### src/rtl/ehl_ddr_wrdata_gearbox.sv
// Write-data gearbox: pairs 4-phase DFI write beats into 8-phase PHY bursts, buffers
// them in a small FIFO and presents one reordered burst (data + active-high mask) per PHY request.
module ehl_ddr_wrdata_gearbox #(
  parameter int SDRAM_WIDTH = 16,
  parameter int DEPTH       = 4
) (
  input  logic                              clk,
  input  logic                              reset,
  input  logic                              dfi_wrdata_en,
  input  logic [4*SDRAM_WIDTH-1:0]          dfi_wrdata,
  input  logic [4*(SDRAM_WIDTH/8)-1:0]      dfi_wrdata_mask,
  input  logic                              phy_wrdata_en,
  output logic [8*SDRAM_WIDTH-1:0]          phy_wrdata,
  output logic [8*(SDRAM_WIDTH/8)-1:0]      phy_wrdata_mask,
  input  logic                              clr,
  output logic                              empty,
  output logic [$clog2(DEPTH):0]            level,
  output logic                              overflow,
  output logic                              underflow
);

  localparam int L  = SDRAM_WIDTH / 8;
  localparam int BW = 8 * SDRAM_WIDTH;
  localparam int MW = 8 * L;
  localparam int AW = $clog2(DEPTH);

  logic [BW-1:0]          mem_data [DEPTH];
  logic [MW-1:0]          mem_mask [DEPTH];

  logic [4*SDRAM_WIDTH-1:0] low_data;
  logic [4*L-1:0]           low_mask;
  logic                     half_pend;

  logic [AW:0]   wr_ptr, rd_ptr, wr_ptr_nxt, rd_ptr_nxt;
  logic [BW-1:0] data_q;
  logic [MW-1:0] mask_q;
  logic          uf_blank;

  logic          push_req, push, pop, full, drop, uf_evt;
  logic [BW-1:0] head_data, reord_data;
  logic [MW-1:0] head_mask, reord_mask;

  assign full     = (level == (AW+1)'(DEPTH));
  assign push_req = dfi_wrdata_en & half_pend;
  assign pop      = phy_wrdata_en & ~empty;
  // At full a push only lands if the head leaves in the same cycle.
  assign push     = push_req & (~full | pop);
  assign drop     = push_req & full & ~pop;
  assign uf_evt   = phy_wrdata_en & empty;

  assign wr_ptr_nxt = push ? wr_ptr + (AW+1)'(1) : wr_ptr;
  assign rd_ptr_nxt = pop  ? rd_ptr + (AW+1)'(1) : rd_ptr;

  // NOTE: the burst storage has no reset; validity is tracked solely by the pointers,
  // so clearing the array would only cost reset fan-out.
  always_ff @(posedge clk) begin
    if (push) begin
      mem_data[wr_ptr[AW-1:0]] <= {dfi_wrdata, low_data};
      mem_mask[wr_ptr[AW-1:0]] <= {dfi_wrdata_mask, low_mask};
    end
  end

  assign head_data = mem_data[rd_ptr[AW-1:0]];
  assign head_mask = mem_mask[rd_ptr[AW-1:0]];

  // Phase-major burst to lane-major PHY layout; byte enables become active-high masks.
  always_comb begin
    reord_data = '0;
    reord_mask = '0;
    for (int w = 0; w < L; w++) begin
      for (int p = 0; p < 8; p++) begin
        reord_data[w*64 + p*8 +: 8] = head_data[(p*L + w)*8 +: 8];
        reord_mask[w*8 + p]         = ~head_mask[p*L + w];
      end
    end
  end

  always_ff @(posedge clk or posedge reset) begin
    if (reset) begin
      half_pend <= 1'b0;
      low_data  <= '0;
      low_mask  <= '0;
      wr_ptr    <= '0;
      rd_ptr    <= '0;
      level     <= '0;
      empty     <= 1'b1;
      data_q    <= '0;
      mask_q    <= '1;
      uf_blank  <= 1'b0;
      overflow  <= 1'b0;
      underflow <= 1'b0;
    end else begin
      if (dfi_wrdata_en) begin
        if (!half_pend) begin
          low_data  <= dfi_wrdata;
          low_mask  <= dfi_wrdata_mask;
        end
        half_pend <= ~half_pend;
      end

      wr_ptr <= wr_ptr_nxt;
      rd_ptr <= rd_ptr_nxt;
      level  <= wr_ptr_nxt - rd_ptr_nxt;
      empty  <= (wr_ptr_nxt == rd_ptr_nxt);

      if (pop) begin
        data_q <= reord_data;
        mask_q <= reord_mask;
      end
      uf_blank <= uf_evt;

      if (drop)     overflow  <= 1'b1;
      else if (clr) overflow  <= 1'b0;
      if (uf_evt)   underflow <= 1'b1;
      else if (clr) underflow <= 1'b0;
    end
  end

  assign phy_wrdata      = data_q;
  // An underflowed request shows a fully masked burst for one cycle so the PHY writes nothing.
  assign phy_wrdata_mask = uf_blank ? '1 : mask_q;

endmodule

### config.mk
export PLATFORM = ihp-sg13g2
export DESIGN_NAME = ehl_ddr_wrdata_gearbox
export DESIGN_NICKNAME = d
export VERILOG_FILES = /design/src/rtl/ehl_ddr_wrdata_gearbox.sv
export SDC_FILE = /design/constraint.sdc
export NUM_CORES = 1
export LEC_CHECK = 0
export ABC_AREA = 1
export BUFFER_PORTS_ARGS = -buffer_cell sg13g2_buf_2
export CAP_MARGIN = 20
export CORE_MARGIN = 30
export CORE_UTILIZATION = 50
export DETAILED_ROUTE_END_ITERATION = 8
export PLACE_DENSITY = 0.77
export REMOVE_ABC_BUFFERS = 1
export SETUP_SLACK_MARGIN = 0.4
export SLEW_MARGIN = 10
export SYNTH_ARGS = -nofsm -noshare
export SYNTH_HDL_FRONTEND = slang
export SYNTH_SLANG_ARGS = --single-unit
### constraint.sdc
create_clock -name clk -period 4.93 [get_ports clk]
set_input_delay 0.7395 -clock clk [delete_from_list [all_inputs] [get_ports clk]]
set_output_delay 0.7395 -clock clk [all_outputs]
set_load 0.02 [all_outputs]
### ihp-sg13g2_excerpts/config.mk
# From ihp-sg13g2/config.mk (excerpt)
# The design's config.mk overrides what is set with ?=.
export DONT_USE_CELLS += \
sg13g2_lgcp_1 \
sg13g2_sighold \
sg13g2_slgcp_1 \
sg13g2_dfrbp_2
export CORE_MARGIN ?= 17.5
export PLACE_DENSITY ?= 0.65
export MIN_ROUTING_LAYER    ?= Metal2
export MAX_ROUTING_LAYER    ?= Metal5
### ihp-sg13g2_excerpts/tech.lef
# From ihp-sg13g2/lef/sg13g2_tech.lef (excerpt)
LAYER Metal1
  TYPE ROUTING ;
  DIRECTION HORIZONTAL ;
  PITCH 0.42 ;
  WIDTH 0.16 ;
END Metal1
LAYER Metal2
  TYPE ROUTING ;
  DIRECTION VERTICAL ;
  PITCH 0.48 ;
  WIDTH 0.20 ;
END Metal2
LAYER Metal3
  TYPE ROUTING ;
  DIRECTION HORIZONTAL ;
  PITCH 0.42 ;
  WIDTH 0.20 ;
END Metal3
LAYER Metal4
  TYPE ROUTING ;
  DIRECTION VERTICAL ;
  PITCH 0.48 ;
  WIDTH 0.20 ;
END Metal4
LAYER Metal5
  TYPE ROUTING ;
  DIRECTION HORIZONTAL ;
  PITCH 0.42 ;
  WIDTH 0.20 ;
END Metal5
# From ihp-sg13g2/lef/sg13g2_stdcell.lef (excerpt)
SITE CoreSite
  CLASS CORE ;
  SIZE 0.48 BY 3.78 ;
END CoreSite
### ihp-sg13g2_excerpts/setRC.tcl
# From ihp-sg13g2/setRC.tcl (excerpt)
# kohm/um and pF/um, for estimates until the routed wires are extracted.
set_layer_rc -layer Metal2 -resistance 2.53519E-03 -capacitance 1.69121E-04
set_layer_rc -layer Metal3 -resistance 1.54329E-03 -capacitance 1.82832E-04
set_layer_rc -layer Metal4 -resistance 6.31424E-04 -capacitance 1.66454E-04
set_layer_rc -layer Metal5 -resistance 6.84051E-04 -capacitance 8.57431E-05
set_wire_rc -signal -resistance 2.07259E-03 -capacitance 1.73072E-04
set_wire_rc -clock -resistance 2.48603E-03 -capacitance 1.44812E-04
### ihp-sg13g2_excerpts/cells.lib
/* Excerpt of the cell library that the flow read, with its values unchanged. Cells: for some kinds
   of gate, the type with the most total area after synthesis (run 1). Some cells of the worst setup
   path after synthesis (run 1) are included. Delay tables are given for some arcs of that path.
   Other cells, attributes and tables are omitted. */
/* ihp-sg13g2/lib/sg13g2_stdcell_typ_1p20V_25C.lib */
library (sg13g2_stdcell_typ_1p20V_25C) {
  delay_model : table_lookup;
  capacitive_load_unit (1,pf);
  leakage_power_unit : "1pW";
  time_unit : "1ns";
  voltage_unit : "1V";
  input_threshold_pct_fall : 50;
  input_threshold_pct_rise : 50;
  nom_temperature : 25;
  nom_voltage : 1.2;
  output_threshold_pct_fall : 50;
  output_threshold_pct_rise : 50;
  slew_lower_threshold_pct_fall : 20;
  slew_lower_threshold_pct_rise : 20;
  slew_upper_threshold_pct_fall : 80;
  slew_upper_threshold_pct_rise : 80;
  operating_conditions (sg13g2_stdcell_typ_1p20V_25C) {
    process : 1;
    temperature : 25;
    voltage : 1.2;
  }
  lu_table_template (TIMING_DELAY_7x7ds1) {
    variable_1 : input_net_transition;
    variable_2 : total_output_net_capacitance;
  }
  cell (sg13g2_a21oi_1) {
    area : 9.072;
    cell_leakage_power : 114.477;
    pin (Y) {
      direction : "output";
      function : "!((A1*A2)+B1)";
      max_capacitance : 0.3;
    }
    pin (A1) {
      direction : "input";
      capacitance : 0.00301392;
      rise_capacitance : 0.00298592;
      fall_capacitance : 0.00304192;
    }
    pin (A2) {
      direction : "input";
      capacitance : 0.00304949;
      rise_capacitance : 0.00309582;
      fall_capacitance : 0.00300316;
    }
    pin (B1) {
      direction : "input";
      capacitance : 0.00287829;
      rise_capacitance : 0.0029488;
      fall_capacitance : 0.00280779;
    }
  }
  cell (sg13g2_buf_1) {
    area : 7.2576;
    cell_leakage_power : 110.317;
    pin (X) {
      direction : "output";
      function : "A";
      max_capacitance : 0.3;
    }
    pin (A) {
      direction : "input";
      capacitance : 0.00226339;
      rise_capacitance : 0.00229273;
      fall_capacitance : 0.00223405;
    }
  }
  cell (sg13g2_buf_4) {
    area : 14.5152;
    pin (X) {
      direction : "output";
      function : "A";
      max_capacitance : 1.2;
      timing () {
        related_pin : "A";
        timing_sense : positive_unate;
        timing_type : combinational;
        cell_fall (TIMING_DELAY_7x7ds1) {
          index_1 ("0.0186, 0.0966, 0.174, 0.3294, 0.6408, 1.263, 2.5074");
          index_2 ("0.001, 0.0936, 0.156, 0.2592, 0.432, 0.72, 1.2");
          values ( \
            "0.0624446, 0.126646, 0.162059, 0.219971, 0.3164, 0.47678, 0.744084", \
            "0.0998451, 0.165055, 0.200625, 0.258456, 0.354944, 0.515315, 0.782426", \
            "0.124525, 0.191821, 0.227359, 0.285247, 0.381483, 0.541902, 0.809068", \
            "0.159644, 0.231784, 0.267445, 0.325087, 0.421314, 0.581694, 0.848629", \
            "0.206049, 0.287523, 0.324136, 0.381138, 0.476863, 0.636349, 0.903047", \
            "0.260422, 0.356317, 0.393672, 0.451581, 0.546171, 0.704788, 0.970741", \
            "0.316414, 0.433542, 0.476436, 0.536923, 0.632485, 0.792146, 1.05667" \
          );
        }
      }
    }
    pin (A) {
      direction : "input";
      capacitance : 0.00370215;
      rise_capacitance : 0.0038592;
      fall_capacitance : 0.00354511;
    }
  }
  cell (sg13g2_dfrbpq_1) {
    area : 48.9888;
    cell_leakage_power : 510.516;
    pin (Q) {
      direction : "output";
      function : "IQ";
      max_capacitance : 0.3;
    }
    pin (CLK) {
      direction : "input";
      capacitance : 0.00276968;
      rise_capacitance : 0.00296935;
      fall_capacitance : 0.00253673;
    }
    pin (D) {
      direction : "input";
      capacitance : 0.00141962;
      rise_capacitance : 0.00140953;
      fall_capacitance : 0.00142972;
    }
    pin (RESET_B) {
      direction : "input";
      capacitance : 0.00508666;
      rise_capacitance : 0.00509659;
      fall_capacitance : 0.00507838;
    }
    ff (IQ,IQN) {
      clear : "RESET_B'";
      clocked_on : "CLK";
      next_state : "D";
    }
  }
  cell (sg13g2_mux2_1) {
    area : 18.144;
    cell_leakage_power : 246.339;
    pin (X) {
      direction : "output";
      function : "(!S*A0)+(S*A1)";
      max_capacitance : 0.3;
    }
    pin (A0) {
      direction : "input";
      capacitance : 0.00278055;
      rise_capacitance : 0.00282301;
      fall_capacitance : 0.00273808;
    }
    pin (A1) {
      direction : "input";
      capacitance : 0.00288461;
      rise_capacitance : 0.0029269;
      fall_capacitance : 0.00284232;
    }
    pin (S) {
      direction : "input";
      capacitance : 0.00505031;
      rise_capacitance : 0.00509659;
      fall_capacitance : 0.00500403;
    }
  }
  cell (sg13g2_nand2_1) {
    area : 7.2576;
    cell_leakage_power : 81.2456;
    pin (Y) {
      direction : "output";
      function : "!(A*B)";
      max_capacitance : 0.3;
    }
    pin (A) {
      direction : "input";
      capacitance : 0.00288593;
      rise_capacitance : 0.00292764;
      fall_capacitance : 0.00284422;
    }
    pin (B) {
      direction : "input";
      capacitance : 0.00297812;
      rise_capacitance : 0.00309603;
      fall_capacitance : 0.0028602;
    }
  }
  cell (sg13g2_nand2_2) {
    area : 10.8864;
    pin (Y) {
      direction : "output";
      function : "!(A*B)";
      max_capacitance : 0.6;
      timing () {
        related_pin : "A";
        timing_sense : negative_unate;
        timing_type : combinational;
        cell_fall (TIMING_DELAY_7x7ds1) {
          index_1 ("0.0186, 0.0966, 0.174, 0.3294, 0.6408, 1.263, 2.5074");
          index_2 ("0.001, 0.0468, 0.078, 0.1296, 0.216, 0.36, 0.6");
          values ( \
            "0.027759, 0.128487, 0.194985, 0.3049, 0.488909, 0.795165, 1.30555", \
            "0.0486642, 0.169885, 0.237191, 0.347275, 0.531201, 0.837848, 1.34838", \
            "0.0604594, 0.205843, 0.277278, 0.388975, 0.572965, 0.879277, 1.39052", \
            "0.0763355, 0.262417, 0.345925, 0.467489, 0.655471, 0.962134, 1.4726", \
            "0.099341, 0.346731, 0.452737, 0.598365, 0.809961, 1.12933, 1.64114", \
            "0.131764, 0.467953, 0.607116, 0.796369, 1.05556, 1.42464, 1.97195", \
            "0.178595, 0.631576, 0.82412, 1.07624, 1.41814, 1.88283, 2.53313" \
          );
        }
      }
    }
    pin (A) {
      direction : "input";
      capacitance : 0.00559162;
      rise_capacitance : 0.00568422;
      fall_capacitance : 0.00549903;
    }
    pin (B) {
      direction : "input";
      capacitance : 0.00571313;
      rise_capacitance : 0.00595231;
      fall_capacitance : 0.00547395;
    }
  }
}
# The excerpt's cells in the synthesized netlist (run 1)
# lib_cell count total_area_um2
set synth_cells_by_type {}
lappend synth_cells_by_type {dfrbpq_1 806 39485.0}
lappend synth_cells_by_type {mux2_1 386 7003.6}
lappend synth_cells_by_type {a21oi_1 411 3728.6}
lappend synth_cells_by_type {nand2_1 392 2845.0}
lappend synth_cells_by_type {buf_1 230 1669.2}
lappend synth_cells_by_type {buf_4 26 377.4}
lappend synth_cells_by_type {nand2_2 4 43.5}
lappend synth_cells_by_type {{other types (21)} 1006 9839.9}
lappend synth_cells_by_type {total 3261 64992.2}

# Slew, load and delay along the worst setup path after synthesis (run 1)
# No wires, ideal clock.
dict set report synth_path_start {
  kind {input to register}
  input_arrival_ns 0.7395
}
# lib_cell pins edge_in_out input_transition_ns fanout load_cap_pF arc_delay_ns out_arrival_ns
set synth_arcs {}
lappend synth_arcs {nand2_2 {A to Y} {rise to fall} 0.0000 1 0.0084 0.0383 0.7778}
lappend synth_arcs {buf_8 {A to X} {fall to fall} 0.0397 10 0.0300 0.0834 0.8612}
lappend synth_arcs {nand3_1 {C to Y} {fall to rise} 0.0274 1 0.0087 0.0575 0.9187}
lappend synth_arcs {buf_8 {A to X} {rise to rise} 0.0564 6 0.0182 0.0810 0.9997}
lappend synth_arcs {nand3b_1 {B to Y} {rise to fall} 0.0244 1 0.0036 0.0736 1.0733}
lappend synth_arcs {buf_4 {A to X} {fall to fall} 0.0603 4 0.0166 0.0933 1.1667}
lappend synth_arcs {nor2_2 {B to Y} {fall to rise} 0.0291 2 0.0347 0.1370 1.3036}
lappend synth_arcs {buf_16 {A to X} {rise to rise} 0.1596 8 0.1387 0.1418 1.4454}
lappend synth_arcs {buf_16 {A to X} {rise to rise} 0.0530 10 0.0510 0.0826 1.5280}
lappend synth_arcs {mux2_1 {S to X} {rise to fall} 0.0281 1 0.0014 0.1439 1.6719}
dict set report synth_capture {
  arrival_time_ns 1.6719
  t_required_ns 4.8081
  setup_slack_ns 3.1362
}

==> impl_metrics.csv, run 1 <==
group,metric,value,unit
drt,final_antenna_net_count,0,
placement,gp_congestion,0.512,
sta,finalHoldViolCount,0,
finish,diodes,0,
sta,period_share,52.9,%
synthesis,netlist_instances,3261,
die,fp.dieW,421,um
finish,final_cell_count_no_fill,4178,
grt,track_usage,8.82,%
synthesis,yosys.area_share.simple,6.41,%
sta,worst_clock_skew,0.0169,ns
drt,via_count,24100,
clock_network,clock_path_buffers,3,
synthesis,ys_seq_area_share,60.8,%
placement,hpwl,91300,um
die,ios,227,
setup_path,criticalPathCategory,"input port to flop",
synthesis,synth_flop_cell,"dfrbpq_1",
clock_network,holdBufCountCts,0,
synthesis,synth.top_cells.by_area,"dfrbpq_1, mux2_1, a21oi_1, nand2_1, buf_1",
sta,fmax,383,MHz
drt,wl_metal3,53500,um
drt,routedWlPerCell,29.1,um
setup_path,rrSetupSlack,2.53,ns
run,maxCapViolations,0,
setup_path,worst-path-max-fanout,8,
clock_network,clk_pin_slew,0.02,ns
sta,drv_slew,0,
drt,remaining_drc_errors,0,
setup_path,crit_path_start_kind,"input port",
sta,drv_fanout,1,
finish,layout-drive-gt1-share,8.86,%
grt,overflow,0,
run_status,violations,"max-fanout violations",
die,start_util,50.3,%
clock_network,cts.htree.levels,4,
min_path,whs_path_depth,2,
grt,grt_pass1_wl,185000,um
synthesis,ys_seq_elements,806,
grt,grt_pass1_vias,25500,
sta,rsz0062_at_grt,"false",
clock_network,cts_sinks,806,
drt,firstDrtPassIters,4,
synthesis,yosys.area.top_type,"dfrbpq_1",
drt,metal2Wirelength,65500,um
die,dieArea,177000,um^2
setup_path,r2r_cells,11,
drt,metal4_wirelength,2580,um
sta,finalSetupViolCount,0,
placement,port_buffers,226,
clock_network,cts_tree,"done",
clock_network,root_buffer,"buf_16",
sta,whs,0.285,ns
run_status,status,"complete, but fails checks",
synthesis,synth_area,65000,um^2
pwr,powerDensity,340,nW/um^2
setup_path,critPathArrivalTime,2.83,ns
die,nWellTaps,0,
synthesis,synth.mux.area_fraction,10.8,%
pwr,leakagePower,3900,nW
clock_network,clk_latency,0.36,ns
finish,fin_util,58.3,%
sta,relSlewSlack,72.6,%
grt,grt_max_degree,17,
setup_path,cp.required,5.15,ns
synthesis,synth_compound_area_share,13.0,%
drt,vias_per_cell,5.78,
sta,min_period,2.61,ns
synthesis,synth.avg_cell_area,19.9,um^2
sta,tightest_slew,0.688,ns
finish,final_nets,4245,
synthesis,synth_common_cells,"dfrbpq_1, a21oi_1, nand2_1",
die,fp.coreArea,129000,um^2
clock_network,cts_buffers,118,
die,row_count,95,
synthesis,synth_cell_types,28,
drt,finalWirelength,122000,um
grt,antenna_found_initial,0,
finish,area_growth_syn_to_layout,16.0,%
synthesis,synth_comb_area_leader,"compound AO/OA/AOI/OAI gates",
clock_network,cts.repair.resized,0,
clock_network,postCtsSetupBuffers,0,
die,die_y,421,um
pwr,vdd.ir_drop.worst,8.05,mV
synthesis,synth_top_area_share,60.8,%
min_path,min_path_type,"flop to flop",
drt,drtIter0Drc,1245,
placement,place_inst,4048,
setup_path,endpoint_kind,"flop",
synthesis,ys.warnings.count,1,
synthesis,yosysMostFrequentCell,"dfrbpq_1",
synthesis,synth_xor_area_share,0.112,%
worst max-delay path: stages:
cell and delay, ns:
buf_2 0.07, nand2_2 0.17, nand3_1 0.19, nand3b_1 0.23, nor2_2 0.25, buf_1 0.27, buf_1 0.20, buf_1 0.18
buf_1 0.20, buf_1 0.19, nand2_1 0.09, o21ai_1 0.05
metrics by stage:
| step | setup slack (ns) | instance area [um^2] | setup TNS [ns] | power, mW |
|---|---|---|---|---|
| final | 2.32 | 75400 | 0 | 25.6 |
| after global routing | 2.22 | 75400 | 0 | 26.8 |
| after CTS | 2.40 | 75400 | 0 | 25.7 |
| after detailed placement | 1.97 | 69600 | 0 | 19.9 |
| after global placement | 2.14 | 69600 | 0 | 19.7 |
| after floorplan | -6.12 | 65000 | -1961.33 | 18.6 |
path summary, 6_finish.rpt:
path | start | end
max | phy_wrdata_en | mem_data[0][64]
min | phy_wrdata[77] | phy_wrdata[77]
max reg2reg | empty | mem_data[0][64]
min reg2reg | phy_wrdata[77] | phy_wrdata[77]
max in group asynchronous | reset | phy_wrdata[38]
min in group asynchronous | reset | phy_wrdata[115]
state kept, by name, indices dropped and copies added, names as in the netlist:
register	flops
mask_q	16
empty	1
level	3
mem_mask	64
mem_data	512
underflow	1
phy_wrdata	128
overflow	1
uf_blank	1
low_data	64
low_mask	8
half_pend	1
wr_ptr	3
rd_ptr	3
placed cells by master, fill, tap and decap left out, drive strengths merged:
master	n
a22oi	133
nor2b	1
xor2	3
a21oi	412
mux2	386
nand2b	3
a21o	118
buf	705
nand3b	2
a221oi	26
nand2	396
o21ai	154
nor2	154
nand3	6
dfrbpq	806
xnor2	2
inv	293
tiehi	576
nand4	2
power breakdown:
group          internal (mW)  switching [mW]  total (mW)
clock                   3.79            1.93        5.72
sequential              13.1            1.07        14.2
combinational           2.48            3.26        5.74
cell type report:
class / count / area [um^2]
clock buffer: 129 / 5850
clock inverter: 1 / 7.26
inverter: 292 / 1590
sequential: 806 / 39500
tie: 576 / 4180
timing repair buffer: 576 / 4600
fill: 6396 / 53900
multi-input combinational: 1798 / 19700
layer usage:
layer	share of wire (%)	global-route usage [%]
Metal5	0	0
Metal4	2.1	0.163
Metal3	44	14.1
Metal2	54	21.7
logic make-up (layout without fill, tap and decap cells):
family / count (synthesis) / count (layout)
simple gates: 564 / 564
flops: 806 / 806
compound gates: 843 / 843
mux: 386 / 386
xor+xnor: 5 / 5
buf+inv: 656 / 998
other cells: 1 / 576
No activity file was read; power rests on OpenSTA's default activity.
==> inputs of run 2 (changes only) <==
Settings changed: PLACE_DENSITY 0.77 to 0.74.
Clock period 4.93 ns to 2.6 ns, I/O delays scaled along.
==> run 2 against run 1 <==
Effect of this change:
- the run still ends with max-fanout violations unresolved
- sequential cell count unchanged
- critical path type is now flop to flop
- combinational power up 92%
- worst hold slack worse by 0.081 ns
- utilization increased by 0.45 points
- largest power group unchanged
==> impl_metrics.csv, run 2 (same netlist as run 1, synthesis figures left out) <==
group,metric,value,unit
sta,tightest_slew,0.508,ns
die,row_count,95,
finish,fin_util,58.8,%
drt,final_antenna_net_count,0,
die,ios,227,
sta,drv_slew,0,
drt,finalWirelength,119000,um
finish,final_nets,4281,
finish,area_growth_syn_to_layout,16.9,%
pwr,leakagePower,3870,nW
drt,firstDrtPassIters,5,
placement,gp_congestion,0.517,
sta,finalHoldViolCount,0,
die,nWellTaps,0,
clock_network,clk_pin_slew,0.02,ns
min_path,min_path_type,"input port to flop",
finish,fillers,6375,
sta,finalSetupViolCount,0,
sta,rsz0062_at_grt,"false",
setup_path,endpoint_kind,"flop",
sta,setup_tns,0,ns
clock_network,clk_latency,0.36,ns
sta,whs,0.204,ns
run_status,status,"complete, but fails checks",
setup_path,r2r-end,"phy_wrdata[70]",
setup_path,crit_path_start_kind,"flop",
grt,overflow,0,
drt,vias_per_cell,5.66,
sta,min_period,1.85,ns
finish,layout-drive-gt1-share,10.1,%
clock_network,cts.htree.levels,4,
clock_network,cts_tree,"done",
die,fp.coreArea,129000,um^2
drt,drtIter0Drc,1073,
sta,relSlewSlack,79.7,%
setup_path,cp-startpoint,"rd_ptr[1]",
pwr,powerDensity,640,nW/um^2
grt,track_usage,8.64,%
clock_network,root_buffer,"buf_16",
run,maxCapViolations,0,
clock_network,cts_sinks,806,
placement,port_buffers,226,
finish,largest_reg_flops,512,
drt,routedWlPerCell,28.2,um
run_status,violations,"max-fanout violations",
die,fp.dieW,421,um
die,dieArea,177000,um^2
clock_network,cts_buffers,118,
grt,grt_max_degree,17,
sta,fmax,542,MHz
sta,period_share,71.0,%
setup_path,critPathArrivalTime,2.08,ns
setup_path,crit_end,"phy_wrdata[70]",
clock_network,clock_path_buffers,3,
setup_path,r2r_cells,10,
setup_path,worstReg2RegStart,"rd_ptr[1]",
pwr,finalPower,48.6,mW
sta,worst_clock_skew,0.0246,ns
pwr,vdd.ir_drop.worst,11.9,mV
finish,mostFrequentLayoutCells,"dfrbpq_1, tiehi, a21oi_1, nand2_1, mux2_1",
die,die_y,421,um
setup_path,cp.required,2.83,ns
grt,grt_pass1_vias,25600,
setup_path,rrSetupSlack,0.75,ns
drt,via_count,23900,
drt,remaining_drc_errors,0,
grt,antenna_found_initial,0,
grt,grt_pass1_wl,183000,um
setup_path,criticalPathCategory,"flop to flop",
sta,drv_fanout,1,
die,start_util,50.3,%
placement,hpwl,90300,um
finish,mostFrequentLayoutCell,"dfrbpq_1",
finish,diodes,0,
setup_path,worst-path-max-fanout,8,
==> run 2: worst min-delay path by stage <==
stage | from | endpoint | slack [ns] | cells after the start
floorplan | half_pend | half_pend | 0.26 | 1
global placement | half_pend | half_pend | 0.28 | 1
detailed placement | underflow | underflow | 0.28 | 2
CTS | clr | underflow | 0.09 | 2
global route | dfi_wrdata_en | half_pend | 0.03 | 2
finish | dfi_wrdata_en | half_pend | 0.20 | 2
==> run 2: worst max-delay path, stage by stage, from the launching register on <==
cell and delay (ns):
dfrbpq_1 0.22, buf_2 0.19, inv_2 0.13, nor2_1 0.14, buf_2 0.19, buf_2 0.17
buf_2 0.15, buf_1 0.21, a22oi_1 0.12, a21oi_1 0.10, a21o_1 0.09
==> run 2: stage by stage <==
stage,cells,area (um^2),worst slack [ns]
after floorplan,3472,65000,-8.10
after global placement,4083,70100,0.504
after detailed placement,4083,70100,0.488
after CTS,4213,76000,0.475
after global routing,4214,76000,0.488
final,4214,76000,0.754
==> run 2: layout make-up <==
cell class              instances  area, um^2  share of cell area (%)
clock buffers                 129        5850                    7.70
clock inverters                 1        7.26                 0.00955
inverters                     292        1590                    2.10
multi-input cells            1798       19700                    25.9
flip-flops and latches        806       39500                    52.0
tie cells                     576        4180                    5.50
repair buffers                612        5170                    6.81
==> run 2: where the power goes <==
part | internal (mW) | switching [mW]
Clock | 7.19 | 3.63
Sequential | 24.8 | 2.01
Combinational | 4.85 | 6.14
Total | 36.9 | 11.8
==> run 2: what timing repair did <==
| action | 4_1_cts | 5_1_grt |
|---|---|---|
| endpoints found under the hold margin | 0 | 1 |
| setup buffers | 0 | 0 |
| endpoints found under the setup margin | 0 | 25 |
| gates resized for setup | 0 | 2 |
| hold buffers | 0 | 1 |
==> run 2: metal layers <==
metal | up-vias | GRT usage [%] | routed length (um)
Metal1 | 12800 | - | -
Metal2 | 10800 | 20.7 | 63000
Metal3 | 296 | 14.4 | 54100
Metal4 | 2 | 0.0118 | 1610
Metal5 | - | 0 | 13
==> inputs of run 3 (changes only) <==
Settings changed: ABC_AREA 1 to 0, PLACE_DENSITY 0.74 to 0.75.
Clock period 2.6 ns to 1.8 ns, I/O delays scaled along.
==> run 3 against run 2 <==
Effect of this change:
- the run still ends with max-fanout violations unresolved
- area after synthesis decreased by 3.0%
- cell area decreased by 0.34%
- critical path depth decreased by 1
- first-iteration DRC count decreased by 43%
- critical path type unchanged
- largest cell class unchanged
==> impl_metrics.csv, run 3 <==
group,metric,value,unit
run_status,status,"complete, but fails checks",
run_status,violations,"max-fanout violations",
setup_path,crit_path_start_kind,"flop",
setup_path,cpMostUsedCell,"buf_8",
synthesis,synth_common_cells,"dfrbpq_1, mux2_1, buf_1",
setup_path,cp_num_buf_inv,5,
sta,fmax,740,MHz
drt,vias_per_cell,5.95,
synthesis,synth.avg_cell_area,30.2,um^2
synthesis,yosysMostFrequentCell,"dfrbpq_1",
setup_path,path_cells,"and2_2 > nor3_2 > buf_2 > nor4_2 > buf_8 > buf_2 > buf_8 > buf_8 > mux2_1",
synthesis,ys.warnings.count,1,
grt,grt_pass1_wl,163000,um
setup_path,rrSetupSlack,0.45,ns
finish,final_cell_count_no_fill,3035,
finish,diodes,0,
grt,grt_max_degree,17,
clock_network,cts_buffers,118,
finish,largest_reg_flops,512,
die,die_y,415,um
setup_path,cp.required,2.03,ns
drt,final_antenna_net_count,0,
sta,min_period,1.35,ns
min_path,whs_path_depth,2,
min_path,whs_endpoint,"half_pend",
sta,worst_clock_skew,0.0103,ns
clock_network,clk_pin_slew,0.02,ns
synthesis,ys_seq_elements,806,
setup_path,endpoint_kind,"flop",
placement,hpwl,81300,um
finish,final_nets,3102,
sta,drv_fanout,1,
die,nWellTaps,0,
pwr,vdd.ir_drop.worst,15.5,mV
setup_path,worstReg2RegStart,"empty",
die,ios,227,
placement,place_inst,2875,
clock_network,cts.htree.levels,4,
clock_network,clk_latency,0.35,ns
synthesis,netlist_instances,2088,
clock_network,cts_sinks,806,
die,fp.coreArea,125000,um^2
clock_network,cts_tree,"done",
die,start_util,50.6,%
die,row_count,93,
drt,firstDrtPassIters,4,
synthesis,synth_top_area_share,62.6,%
placement,gp_congestion,0.514,
finish,mostFrequentLayoutCell,"dfrbpq_1",
setup_path,criticalPathCategory,"flop to flop",
finish,area_growth_syn_to_layout,20.1,%
setup_path,cpLargestDelayFamily,"buffers and inverters",
die,dieArea,172000,um^2
grt,antenna_found_initial,1,
pwr,leakagePower,3720,nW
placement,port_buffers,226,
synthesis,synth_cell_types,27,
min_path,min_path_type,"input port to flop",
finish,mostFrequentLayoutCells,"dfrbpq_1, mux2_1, tiehi, buf_2, mux4_1",
setup_path,worst-path-max-fanout,8,
sta,relSlewSlack,83.0,%
grt,grt_pass1_vias,20800,
sta,finalSetupViolCount,0,
sta,period_share,75.1,%
die,fp.dieW,415,um
run,maxCapViolations,0,
finish,layout-drive-gt1-share,17.7,%
clock_network,root_buffer,"buf_16",
sta,finalHoldViolCount,0,
synthesis,synth_area,63100,um^2
synthesis,ys_seq_area_share,62.6,%
drt,finalWirelength,108000,um
synthesis,synth.top_cells.by_area,"dfrbpq_1, mux2_1, mux4_1, buf_1, buf_8",
sta,drv_slew,0,
synthesis,yosys.area.top_type,"dfrbpq_1",
drt,drtIter0Drc,613,
grt,track_usage,8.10,%
drt,routedWlPerCell,35.6,um
synthesis,synth_flop_cell,"dfrbpq_1",
pwr,powerDensity,979,nW/um^2
setup_path,max_stage_delay,0.19,ns
setup_path,r2r_cells,9,
sta,setup_slack,0.449,ns
clock_network,clock_path_buffers,3,
drt,via_count,18100,
min_path,min_from,"dfi_wrdata_en",
placement,dp_slack,0.118,ns
setup_path,r2r-end,"mem_data[2][55]",
setup_path,critPathArrivalTime,1.58,ns
setup_path,crit_slowest_cell,"dfrbpq_2",
drt,remaining_drc_errors,0,
grt,overflow,0,
sta,rsz0062_at_grt,"true",
sta,tightest_slew,0.425,ns
-- run 3: cell types whose count changed after synthesis, moves of 132 or more --
cell | before | now
a22oi_1 | 133 | 1
o21ai_1 | 154 | 2
mux4_1 | 0 | 144
nor2_1 | 151 | 3
inv_1 | 291 | 5
a21oi_1 | 411 | 3
nand2_1 | 392 | 3
mux2_1 | 386 | 792
-- run 3: worst max-delay path by stage --
stage             startpoint               to  slack (ns)  depth (start not counted)
2_1_floorplan  phy_wrdata_en   mem_data[0][0]       -6.48                          4
3_3_place_gp   phy_wrdata_en         level[2]        0.12                          9
3_5_place_dp   phy_wrdata_en         level[2]        0.12                          9
4_1_cts                empty  mem_data[2][22]        0.39                          8
5_1_grt                empty  mem_data[2][85]        0.38                          9
6_report               empty  mem_data[2][55]        0.45                          9
-- run 3: report_power, final --
group          internal (mW)  total, mW  switching [mW]
logic                   11.4       18.4            6.96
clock network           10.4       15.6            5.18
registers               36.7       40.2            3.53
-- run 3: cell families after synthesis --
family	synth area share (%)
other	0.0115
buffers and inverters	4.78
xor gates and xnor gates	0.299
AOI/OAI and AO/OA	0.109
DFF	62.6
and+or+nand+nor	0.691
muxes	31.5
-- run 3: area by class of cell --
| class | instances | area (um^2) |
|---|---|---|
| fill | 5580 | 49000 |
| sequential | 806 | 39500 |
| multi-input combinational | 999 | 20600 |
| clock buffer | 129 | 5850 |
| timing repair buffer | 519 | 5610 |
| tie | 576 | 4180 |
| inverter | 5 | 27.2 |
| clock inverter | 1 | 7.26 |
-- run 3: through the flow --
stage	util (%)	instance area, um^2	total power, mW	TNS [ns]	hold slack, ns
2_1_floorplan	-	64200	54.6	-4343.01	0.259
3_3_place_gp	55.4	69000	57.9	0	0.289
3_5_place_dp	55.4	69000	58.6	0	0.297
4_1_cts	60.4	75300	74.5	0	0.0335
5_1_grt	60.7	75700	77.1	0	0.0443
6_report	60.7	75700	74.1	0	0.0950
-- run 3: per-layer routing --
| metal | global-route usage (%) | wire [um] | vias up |
|---|---|---|---|
| Metal5 | 0 | 14 | - |
| Metal4 | 0.0243 | 691 | 2 |
| Metal3 | 13.5 | 49500 | 76 |
| Metal2 | 19.4 | 57800 | 8393 |
| Metal1 | - | - | 9598 |
-- run 3: timing repair --
item / 4_1_cts / 5_1_grt
gates resized for setup: 38 / 56
pin swaps: 7 / 8
setup buffers: 15 / 15
hold buffers: 0 / 0
setup endpoints to repair: 459 / 481
